===== config.mk =====
export PLATFORM = ihp-sg13g2
export DESIGN_NAME = softmax_seq
export DESIGN_NICKNAME = d
export VERILOG_FILES = /design/src/rtl/softmax_seq.sv
export SDC_FILE = /design/constraint.sdc
export NUM_CORES = 1
export LEC_CHECK = 0
export ABC_AREA = 1
export BUFFER_PORTS_ARGS = -buffer_cell sg13g2_buf_2
export CORE_ASPECT_RATIO = 0.8
export CORE_UTILIZATION = 39
export DETAILED_ROUTE_END_ITERATION = 8
export PLACE_DENSITY = 0.56
export SYNTH_ARGS = -nofsm -noshare
export SYNTH_HDL_FRONTEND = slang
export SYNTH_SLANG_ARGS = --single-unit
export TNS_END_PERCENT = 100

===== constraint.sdc =====
create_clock -name clk -period 2 [get_ports clk]
set_clock_uncertainty 0.15 [all_clocks]
set_input_delay 0.3 -clock clk [delete_from_list [all_inputs] [get_ports clk]]
set_output_delay 0.3 -clock clk [all_outputs]
set_load 0.02 [all_outputs]

===== src/rtl/softmax_seq.sv =====
// Softmax sequencer: buffers an N-element FP32 vector, drives external exp/add/div
// units element by element, and streams the normalised results back out.
module softmax_seq #(
  parameter int N      = 13,
  parameter int IDX_W  = $clog2(N),
  parameter bit STABLE = 1'b1
) (
  input  logic        clk,
  input  logic        rst,
  input  logic        in_valid,
  output logic        in_ready,
  input  logic [31:0] in_data,
  output logic        out_valid,
  input  logic        out_ready,
  output logic [31:0] out_data,
  output logic        out_last,
  output logic        busy,
  output logic        exp_start,
  output logic [31:0] exp_x,
  input  logic        exp_done,
  input  logic [31:0] exp_y,
  output logic [31:0] add_a,
  output logic [31:0] add_b,
  input  logic [31:0] add_s,
  output logic        div_start,
  output logic [31:0] div_a,
  output logic [31:0] div_b,
  input  logic        div_done,
  input  logic [31:0] div_y
);

  typedef enum logic [3:0] {
    IDLE,
    LOAD,
    PREP,
    EXP_GO,
    EXP_WAIT,
    ACC,
    DIV_GO,
    DIV_WAIT,
    OUT
  } state_t;

  localparam logic [IDX_W-1:0] LAST_IDX = IDX_W'(N - 1);

  state_t            state;
  state_t            state_next;
  logic [IDX_W-1:0]  idx;
  logic [31:0]       max_r;
  logic [31:0]       sum_r;
  logic              wait_armed;
  logic [31:0]       x_buf [N];
  logic [31:0]       e_buf [N];

  logic idx_last;
  logic in_fire;
  logic out_fire;
  logic exp_fire;
  logic div_fire;

  // Sign-magnitude ordering on raw FP32 bits; +0 outranks -0.
  function automatic logic beats(input logic [31:0] a, input logic [31:0] b);
    if (a[31] != b[31]) begin
      return ~a[31];
    end else if (!a[31]) begin
      return a[30:0] > b[30:0];
    end else begin
      return a[30:0] < b[30:0];
    end
  endfunction

  assign idx_last = (idx == LAST_IDX);
  assign in_fire  = in_valid && in_ready;
  assign out_fire = out_valid && out_ready;
  // A done level left over from the previous operation is ignored for one cycle.
  assign exp_fire = (state == EXP_WAIT) && wait_armed && exp_done;
  assign div_fire = (state == DIV_WAIT) && wait_armed && div_done;

  assign busy  = ~in_ready;
  assign div_a = e_buf[idx];
  assign div_b = sum_r;

  always_ff @(posedge clk) begin
    if (rst) begin
      state <= IDLE;
    end else begin
      state <= state_next;
    end
  end

  always_comb begin
    state_next = state;
    in_ready   = 1'b0;
    out_valid  = 1'b0;
    exp_start  = 1'b0;
    div_start  = 1'b0;
    add_a      = 32'd0;
    add_b      = 32'd0;
    unique case (state)
      IDLE: begin
        in_ready = 1'b1;
        if (in_valid) state_next = LOAD;
      end
      LOAD: begin
        in_ready = 1'b1;
        if (in_valid && idx_last) state_next = PREP;
      end
      PREP: begin
        if (STABLE) begin
          add_a = x_buf[idx];
          add_b = {~max_r[31], max_r[30:0]};
        end
        state_next = EXP_GO;
      end
      EXP_GO: begin
        exp_start  = 1'b1;
        state_next = EXP_WAIT;
      end
      EXP_WAIT: begin
        if (exp_fire) state_next = ACC;
      end
      ACC: begin
        add_a      = e_buf[idx];
        add_b      = sum_r;
        state_next = idx_last ? DIV_GO : PREP;
      end
      DIV_GO: begin
        div_start  = 1'b1;
        state_next = DIV_WAIT;
      end
      DIV_WAIT: begin
        if (div_fire) state_next = OUT;
      end
      OUT: begin
        out_valid = 1'b1;
        if (out_ready) state_next = idx_last ? IDLE : DIV_GO;
      end
      default: state_next = IDLE;
    endcase
  end

  // Datapath registers; everything is cleared again when the last result leaves.
  always_ff @(posedge clk) begin
    if (rst) begin
      idx        <= '0;
      max_r      <= 32'd0;
      sum_r      <= 32'd0;
      exp_x      <= 32'd0;
      out_data   <= 32'd0;
      out_last   <= 1'b0;
      wait_armed <= 1'b0;
    end else begin
      unique case (state)
        IDLE: begin
          if (in_fire) begin
            max_r <= in_data;
            idx   <= IDX_W'(1);
          end
        end
        LOAD: begin
          if (in_fire) begin
            if (beats(in_data, max_r)) max_r <= in_data;
            if (idx_last) begin
              idx   <= '0;
              sum_r <= 32'd0;
            end else begin
              idx <= idx + 1'b1;
            end
          end
        end
        PREP: begin
          exp_x <= STABLE ? add_s : x_buf[idx];
        end
        EXP_GO: begin
          wait_armed <= 1'b0;
        end
        EXP_WAIT: begin
          wait_armed <= 1'b1;
        end
        ACC: begin
          sum_r <= add_s;
          idx   <= idx_last ? '0 : idx + 1'b1;
        end
        DIV_GO: begin
          wait_armed <= 1'b0;
        end
        DIV_WAIT: begin
          wait_armed <= 1'b1;
          if (div_fire) begin
            out_data <= div_y;
            out_last <= idx_last;
          end
        end
        OUT: begin
          if (out_fire) begin
            if (idx_last) begin
              idx      <= '0;
              out_data <= 32'd0;
              out_last <= 1'b0;
              exp_x    <= 32'd0;
              sum_r    <= 32'd0;
              max_r    <= 32'd0;
            end else begin
              idx <= idx + 1'b1;
            end
          end
        end
        default: ;
      endcase
    end
  end

  // Vector storage has no reset: every entry is rewritten before it is read.
  always_ff @(posedge clk) begin
    if (in_fire) x_buf[idx] <= in_data;
    if (exp_fire) e_buf[idx] <= exp_y;
  end

endmodule


==> metrics.md, run 1 <==
| Metric | Value |
|---|---|
| Sequential element share of the synthesized area | 54.4% |
| Number of buffers created by CTS | 171 |
| IO buf count | 331 |
| Count of yosys warnings during synthesis | 1 |
| Overall track demand over capacity in global routing | 10.7% |
| Peak supply drop | 23.5 mV |
| Final setup violation count | 64 |
| Leakage power | 7330 nW |
| Number of cells in the finished layout apart from fillers | 7810 |
| Residual overflow from global routing | 0 |
| Remaining routing DRC violations | 0 |
| Top area cells in the synthesized netlist | sg13g2_dfrbpq_1, sg13g2_o21ai_1, sg13g2_a21oi_1 |
| Critical Path Start Type | register |
| Type of the setup path with the least slack | register to output port |
| Slew headroom | roughly 83% |
| Result of the run | finished with violations |
| CTS tree | built |
| Clock Sink Count | between 900 and 1000 |
| Buffer cell driving the clock tree root | sg13g2_buf_16 |
| Half-perimeter wire length after detailed placement | 171 mm |
| Initial Utilization | 39.5% |
| Crit share post-route | 114% |
| CTS HTree Levels | 5 |
| Detailed-route vias per instance | 5.60 |
| Maximum fanout along the worst path | 6 |
| Sum of Metal4 wire segment lengths after detailed routing | 4.85 mm |
| Number of global-route vias before repair | 44600 |
| Mapped Avg Cell Area | 15.5 µm² |
| Insertion delay to the later sink of the worst-skew pair | ~420 ps |
| Number of hold-slack violations in the final timing report | 0 |
| Highest metal layer with signal wires | Metal5 |
| Setup repair after global routing missed its margin | yes |
| Number of placed instances, taps included | 7429 |
| Classification of the worst-slack hold path | input pin to register |
| Flops & latches, synth | a little under 1000 |
| Data arrival time of the worst path | 1840 ps |
| Number of distinct standard cells referenced by the synthesized netlist | 34 |
| Startpoint of the lowest-slack hold path | in_data[24] |
| Tmin final | 2290 ps |
| Number of violations reported at the end of detailed-routing iteration 0 | 2102 |
| Critical Path RT | 1550 ps |
| Cell type with the largest total area after synthesis | sg13g2_dfrbpq_1 |
| Die Y-Extent | 459 µm |
| Failing checks | max-fanout violations, negative setup slack |
| Global-route wire length before repair | between 300 and 400 mm |
| Syn Std Cell Area | a little under 0.09 mm² |
| Tapcells inserted | 0 |
| Worst slack at placement | -301 ps |
| Most used flip-flop cell after synthesis | sg13g2_dfrbpq_1 |
| Antenna violations before repair | 2 |
| Instance count of the mapped netlist | 5661 |
| Endpoint type of the worst setup path | output port |
| Vias after detailed routing | between 40000 and 50000 |
| Number of nets in the final layout | 7939 |
| Aggregate routed wire length | 223 mm |
| Post-route ant nets | 0 |
| Number of inserted diodes | 0 |
| Fraction of final layout cells sized beyond drive strength 1 | 16.8% |
| Area inside the core boundary | between 0.2 and 0.25 mm² |
| P&R area growth vs syn | 35.3% |
| RR Startpoint | state[1] |
| Total of max-cap violations | 0 |
| Maximum clock path buffer count | 4 |
| Post-route Metal2 wirelength | 110 mm |
| Pins over their fanout limit | 1 |
| Horizontal die dimension | 565 µm |
| Timing-limited maximum frequency | 437 MHz |
| Total count of max-transition violations in the final report | 0 |
| Global placement routability congestion | 0.529 |
| Measured slew at the worst slew-check pin | 433 ps |
| Post-route setup slack | -288 ps |
| Clock slew seen by the registers of the worst setup and hold paths | 20 ps |
| Largest net degree at the start of global routing | 17 |
| Area share of the largest cell type after synthesis | 54.4% |
| Pre-Repair DR Iteration Count | 5 |
| Final core utilization | 53.4% |
| Amount of wire on Metal3 after detailed routing | ~110 mm |
| Floorplan die area | between 0.2 and 0.3 mm² |
| Number of cell rows | 111 |
| Fillers | 12400 |
| Post-detailed-route wirelength per cell | 28.6 µm |
| Setup slack of the most critical reg-to-reg path | approximately 120 ps |
| PD cells | ~490 mW/mm² |
| Count of pins on the block boundary | between 300 and 400 |
[per-stage QoR]
| stage | setup TNS [ps] | power [mW] | instance area (µm²) | hold slack, ps |
|---|---|---|---|---|
| after detailed placement | -5070 | 37.5 | 103000 | 131 |
| after global placement | -402 | 37.4 | 103000 | 127 |
| final | -12200 | 58.7 | 119000 | 86.7 |
| after CTS | -19660 | 58.0 | 116000 | 3.56 |
| after global routing | -27550 | 60.5 | 119000 | 2.86 |
| after floorplan | 0 | 34.4 | 94800 | 115 |
[logic make-up (layout without fill, tap and decap cells)]
| group | count (synthesis) | after routing | synth area share, % |
|---|---|---|---|
| simple gates | 2088 | 2088 | 19.2 |
| compound gates | 1693 | 1693 | 17.8 |
| flops | 974 | 974 | 54.4 |
| buf+inv | 904 | 2080 | 8.64 |
| other cells | 1 | 974 | 0.00828 |
| xor+xnor | 1 | 1 | 0.0166 |
[worst paths after layout]
check                  to  depth (start not counted)
max             add_a[31]                         13
min          x_buf[5][24]                          4
max reg2reg      exp_x[6]                         14
min reg2reg  e_buf[10][4]                          2
[area by class of cell]
class                           count  area [µm²]  share of cell area, %
Sequential cell                   974       47700                   40.2
Multi-Input combinational cell   3782       33100                   27.9
Timing Repair Buffer             1532       20600                   17.3
Clock buffer                      177        8030                   6.77
Tie cell                          974        7070                   5.96
Inverter                          370        2170                   1.83
Clock inverter                      1        7.26                0.00612
[per-layer routing]
| layer | global-route usage, % | vias up |
|---|---|---|
| Metal4 | 0.0988 | 8 |
| Metal5 | 0 | - |
| Metal2 | 23.7 | 20200 |
| Metal3 | 19.5 | 740 |
| Metal1 | - | 22800 |
[state kept, by name (all words and copies together) (netlist names), named ones only]
register / cells
e_buf: 416
x_buf: 416
div_b: 32
exp_x: 32
max_r: 32
out_data: 32
idx: 4
state: 4
out_last: 1
wait_armed: 1
[worst max-delay path, cell delays in order (launching register included)]
cell,delay (ps)
sg13g2_dfrbpq_2,210
sg13g2_buf_2,90
sg13g2_buf_8,80
sg13g2_buf_16,80
sg13g2_buf_16,80
sg13g2_buf_16,70
sg13g2_nor2b_1,50
sg13g2_a21oi_1,40
sg13g2_o21ai_1,110
sg13g2_o21ai_1,120
sg13g2_a22oi_1,100
sg13g2_buf_2,120
sg13g2_a21o_1,160
sg13g2_buf_8,100
[layout by cell type, fill, tap and decap left out, drive strengths merged, types with 14 or more instances in the layout]
| cell type | Yosys | final |
|---|---|---|
| a21o | 33 | 33 |
| a21oi | 769 | 769 |
| a22oi | 35 | 35 |
| buf | 534 | 1587 |
| dfrbpq | 974 | 974 |
| dlygate4sd3 | 0 | 122 |
| inv | 370 | 371 |
| nand2 | 800 | 800 |
| nand2b | 255 | 255 |
| nand3 | 335 | 335 |
| nand3b | 14 | 14 |
| nor2 | 552 | 552 |
| nor2b | 30 | 30 |
| nor3 | 95 | 95 |
| o21ai | 852 | 852 |
| tiehi | 1 | 974 |
[report_power, final]
| part | internal [mW] | total, mW | switching [mW] |
|---|---|---|---|
| Clock | 12.9 | 19.3 | 6.44 |
| Sequential | 28.8 | 29.5 | 0.651 |
| Combinational | 4.68 | 9.86 | 5.18 |
[cells in the mapped netlist, types with 2 or more instances]
cell type and number:
sg13g2_buf_4 115, sg13g2_inv_1 346, sg13g2_nand2_1 785, sg13g2_nor4_1 3, sg13g2_nand2b_1 254, sg13g2_nor2_2 50, sg13g2_dfrbpq_1 974, sg13g2_inv_2 15
sg13g2_a21oi_1 767, sg13g2_a221oi_1 4, sg13g2_o21ai_1 852, sg13g2_nor3_1 94, sg13g2_inv_4 5, sg13g2_nand3_1 335, sg13g2_nor2_1 502, sg13g2_nand3b_1 14
sg13g2_buf_16 4, sg13g2_buf_1 223, sg13g2_a22oi_1 35, sg13g2_a21oi_2 2, sg13g2_inv_8 3, sg13g2_buf_8 16, sg13g2_buf_2 176, sg13g2_nand2_2 15
sg13g2_nor2b_1 29, sg13g2_a21o_1 33, sg13g2_and2_1 3
[what timing repair did]
item / 4_1_cts / 5_1_grt
setup endpoints to repair: 96 / 153
pin swaps: 104 / 143
setup buffers: 47 / 53
gates resized for setup: 369 / 284
hold endpoints to repair: 317 / 1
hold buffers: 121 / 1
Power figures use the tool's default switching activity.
==> run 2, diff against run 1 <==
--- a/config.mk
+++ b/config.mk
@@ -5,7 +5,6 @@
 export SDC_FILE = /design/constraint.sdc
 export NUM_CORES = 1
 export LEC_CHECK = 0
-export ABC_AREA = 1
 export BUFFER_PORTS_ARGS = -buffer_cell sg13g2_buf_2
 export CORE_ASPECT_RATIO = 0.8
 export CORE_UTILIZATION = 39
==> metrics.md, run 2 <==
| Metric | Value |
|---|---|
| Setup repair after global routing missed its margin | yes |
| P&R area growth vs syn | 33.5% |
| Aggregate routed wire length | 186 mm (-17%) |
| Count of pins on the block boundary | 332 (unchanged) |
| IO buf count | 331 (unchanged) |
| Internal Power | 49.2 mW (+6.0%) |
| Crit path to | add_a[24] |
| Largest net degree at the start of global routing | 17 (unchanged) |
| Total count of max-transition violations in the final report | 0 (unchanged) |
| Number of buffers created by CTS | 171 (unchanged) |
| Global placement routability congestion | 0.492 (-7.0%) |
| Post-detailed-route wirelength per cell | 33.9 µm (+19%) |
| Amount of wire on Metal3 after detailed routing | 86.6 mm (-20%) |
| Sum of Metal4 wire segment lengths after detailed routing | 3.18 mm (-34%) |
| Fillers | 11000 (-11%) |
| Number of nets in the final layout | 5610 (-29%) |
| Number of violations reported at the end of detailed-routing iteration 0 | 1356 (-35%) |
| Data arrival time of the worst path | 1810 ps (-30 ps) |
| Tmin final | 2260 ps (-25.8 ps) |
| Tapcells inserted | 0 (unchanged) |
| Final setup violation count | 95 (+48%) |
| Fraction of power consumed by combinational cells | 20.6% (+3.8 points) |
| Clock Sink Count | 974 (unchanged) |
| Cell with the largest stage delay on the worst path | sg13g2_mux4_1 |
| Result of the run | finished with violations |
| PD cells | 552 mW/mm² (+12%) |
| Fraction of final layout cells sized beyond drive strength 1 | 18.8% (+2.1 points) |
| Pre-Repair DR Iteration Count | 6 (+1) |
| Horizontal die dimension | 552 µm (-2.4%) |
| Final core utilization | 52.8% (-0.64 points) |
| Setup slack of the most critical reg-to-reg path | -10 ps (-130 ps) |
| Number of stages on the worst setup path | 12 (-1) |
| Buffer cell driving the clock tree root | sg13g2_buf_16 |
| Global-route wire length before repair | 270 mm (-17%) |
| Vias after detailed routing | 31500 (-28%) |
| Cell type with the largest total area after synthesis | sg13g2_dfrbpq_1 |
| Number of cell rows | 108 (-2.7%) |
| Highest metal layer with signal wires | Metal5 |
| Switch Pwr | 12.2 mW (-0.63%) |
| Cell family with the largest share of critical-path delay | buffers and inverters |
| Final Hold Slack | 88.3 ps (+1.55 ps) |
| Number of distinct standard cells referenced by the synthesized netlist | 37 (+8.8%) |
| Proportion of power drawn by the clock network | 31.2% (-1.7 points) |
| Post-route Metal2 wirelength | 96.1 mm (-12%) |
| Overall track demand over capacity in global routing | 9.50% (-1.3 points) |
| Antenna violations before repair | 3 (+1) |
| Pins over their fanout limit | 2 (+1) |
| Crit share post-route | 113% (-1.3 points) |
| Maximum fanout along the worst path | 8 (+2) |
| Type of the setup path with the least slack | register to output port |
| Number of global-route vias before repair | 34200 (-23%) |
| RR Startpoint | max_r[29] |
| Longest individual stage delay on the worst path | 230 ps (+20 ps) |
| Count of yosys warnings during synthesis | 1 (unchanged) |
| Area share of the largest cell type after synthesis | 57.3% (+2.9 points) |
| Insertion delay to the later sink of the worst-skew pair | 410 ps (about the same) |
| Cell seen most often among critical-path stages | sg13g2_buf_8 |
| Cells traversed along the worst timing path | buf_16 -> buf_8 -> buf_8 -> buf_8 -> mux4_1 -> mux2_1 -> nor2_2 -> a21oi_1 -> buf_2 -> a22oi_1 -> inv_1 -> buf_8 |
| Number of hold-slack violations in the final timing report | 0 (unchanged) |
| Die Y-Extent | 448 µm (-2.4%) |
| Most used flip-flop cell after synthesis | sg13g2_dfrbpq_1 |
| Timing-limited maximum frequency | 442 MHz (+1.1%) |
| Worst reg2reg path endpoint | max_r[16] |
| Sw frac | 19.9% (-1.0 points) |
| CTS HTree Levels | 5 (unchanged) |
| Total of max-cap violations | 0 (unchanged) |
| Failing checks | max-fanout violations, negative setup slack |
| Detailed-route vias per instance | 5.75 (+2.7%) |
| Residual overflow from global routing | 0 (unchanged) |
| Syn Std Cell Area | 0.0833 mm² (-5.0%) |
| Sequential element share of the synthesized area | 57.3% (+2.9 points) |
| Remaining routing DRC violations | 0 (unchanged) |
| Maximum clock path buffer count | 4 (unchanged) |
| Worst path buffer plus inverter count | 7 (unchanged) |
| Area inside the core boundary | 0.211 mm² (-5.2%) |
| Post-route setup slack | -262 ps (+25.8 ps) |
| Classification of the worst-slack hold path | input pin to register |
| Synth cell count leaders | sg13g2_dfrbpq_1, sg13g2_mux2_1, sg13g2_nand2_1, sg13g2_buf_1, sg13g2_o21ai_1 |
| Initial Utilization | 39.5% (+0.059 points) |
| Top flop regs | e_buf: 416 flops, x_buf: 416 flops |
| Most used standard cell by instance count after synthesis | sg13g2_dfrbpq_1 |
| Leakage power | 7130 nW (-2.7%) |
| Peak supply drop | 36.8 mV (+57%) |
| Measured slew at the worst slew-check pin | 380 ps (-52.3 ps) |
| Most common cell after layout, fill and taps aside | sg13g2_tiehi |
| Endpoint type of the worst setup path | output port |
| Mapped Avg Cell Area | 23.4 µm² (+51%) |
| Post-route ant nets | 0 (unchanged) |
| Floorplan die area | 0.247 mm² (-4.7%) |
| Instance count of the mapped netlist | 3564 (-37%) |
| CTS tree | built |
| Sequential share of power | 48.2% (-2.1 points) |
| Critical Path RT | 1550 ps (about the same) |
| Most frequent cells in the layout | sg13g2_tiehi, sg13g2_dfrbpq_1, sg13g2_mux2_1 |
| Clock slew seen by the registers of the worst setup and hold paths | 30 ps (about the same) |
| Flops & latches, synth | 974 (unchanged) |
| Slew headroom | 84.8% (+2.1 points) |
| Critical Path Start Type | register |
| Half-perimeter wire length after detailed placement | 140 mm (-18%) |
| Top area cells in the synthesized netlist | sg13g2_dfrbpq_1, sg13g2_mux2_1, sg13g2_mux4_1 |
| Worst Reg2Reg Path Length in Cells | 11 (-3) |
==> run 2: changes by cell type after synthesis, moves of 49 or more <==
cell	previous run	this run
sg13g2_inv_1	346	88
sg13g2_nor2_2	50	1
sg13g2_a22oi_1	35	99
sg13g2_mux2_1	0	722
sg13g2_nor3_1	94	12
sg13g2_o21ai_1	852	229
sg13g2_nand3_1	335	73
sg13g2_a21oi_1	767	149
sg13g2_nand2_1	785	263
sg13g2_nor2_1	502	102
sg13g2_buf_4	115	38
sg13g2_mux4_1	0	211
sg13g2_buf_2	176	110
sg13g2_nand2b_1	254	109
==> run 2: power groups by stage <==
stage	clock network [mW]	registers [mW]	logic, mW
2_1_floorplan	0	29.5	6.96
3_3_place_gp	0	29.8	10.4
3_5_place_dp	0	29.8	10.4
4_1_cts	19.3	29.6	12.0
5_1_grt	20.1	29.7	13.5
6_report	19.2	29.6	12.7
==> run 2: what timing repair did <==
action,4_1_cts,5_1_grt
pin swaps,42,58
setup buffers,78,43
hold endpoints to repair,294,0
hold buffers,124,0
endpoints found under the setup margin,113,281
resized for setup,316,190
==> run 2: metrics by stage <==
step           total power, mW  instance area [µm²]  cells  setup WS [ps]  TNS [ps]
2_1_floorplan             36.5                90300   4537           41.4         0
3_5_place_dp              40.2                96100   5078           -210     -6500
4_1_cts                   60.9               109000   5452           -395    -17310
3_3_place_gp              40.2                96100   5076           -168     -4870
6_report                  61.4               111000   5484           -262    -11320
5_1_grt                   63.3               111000   5482           -471    -29080
==> run 2: logic make-up (layout without fill, tap and decap cells) <==
| logic type | count (synthesis) | after routing | share of synthesized area [%] |
|---|---|---|---|
| AO/OA/AOI/OAI | 488 | 488 | 5.60 |
| XOR/XNOR | 11 | 11 | 0.192 |
| buffers and inverters | 510 | 1454 | 5.09 |
| flip-flops | 974 | 974 | 57.3 |
| multiplexers | 933 | 933 | 25.4 |
| other | 1 | 977 | 0.00872 |
| AND/OR/NAND/NOR | 647 | 647 | 6.43 |
==> run 2: per-layer routing <==
metal / vias to the layer above / track usage (%)
Metal1: 16500 / -
Metal2: 14600 / 21.8
Metal3: 423 / 16.4
Metal4: 4 / 0.176
Metal5: - / 0
==> run 2: cell type report <==
cell class / count / area (µm²) / share of cell area [%]
tie: 974 / 7070 / 6.36
sequential: 974 / 47700 / 42.9
clock buffer: 177 / 8030 / 7.22
clock inverter: 1 / 7.26 / 0.00653
multi-input combinational: 2079 / 31900 / 28.7
antenna: 3 / 16.3 / 0.0147
inverter: 92 / 577 / 0.519
timing repair buffer: 1184 / 15900 / 14.3
==> run 2: worst min-delay path by stage <==
| stage | startpoint | to | slack [ps] | depth (start not counted) |
|---|---|---|---|---|
| after floorplan | x_buf[1][0] | x_buf[1][0] | 110 | 2 |
| after global placement | x_buf[8][21] | x_buf[8][21] | 120 | 2 |
| after detailed placement | x_buf[2][1] | x_buf[2][1] | 130 | 2 |
| after CTS | in_data[14] | max_r[14] | 3 | 4 |
| after global routing | in_data[14] | max_r[14] | 4 | 4 |
| final | in_data[14] | max_r[14] | 90 | 4 |
==> run 2: tightest hold or removal path, stage by stage <==
cell,delay [ps]
sg13g2_buf_2,120
sg13g2_buf_1,110
sg13g2_nand2b_1,40
sg13g2_o21ai_1,40
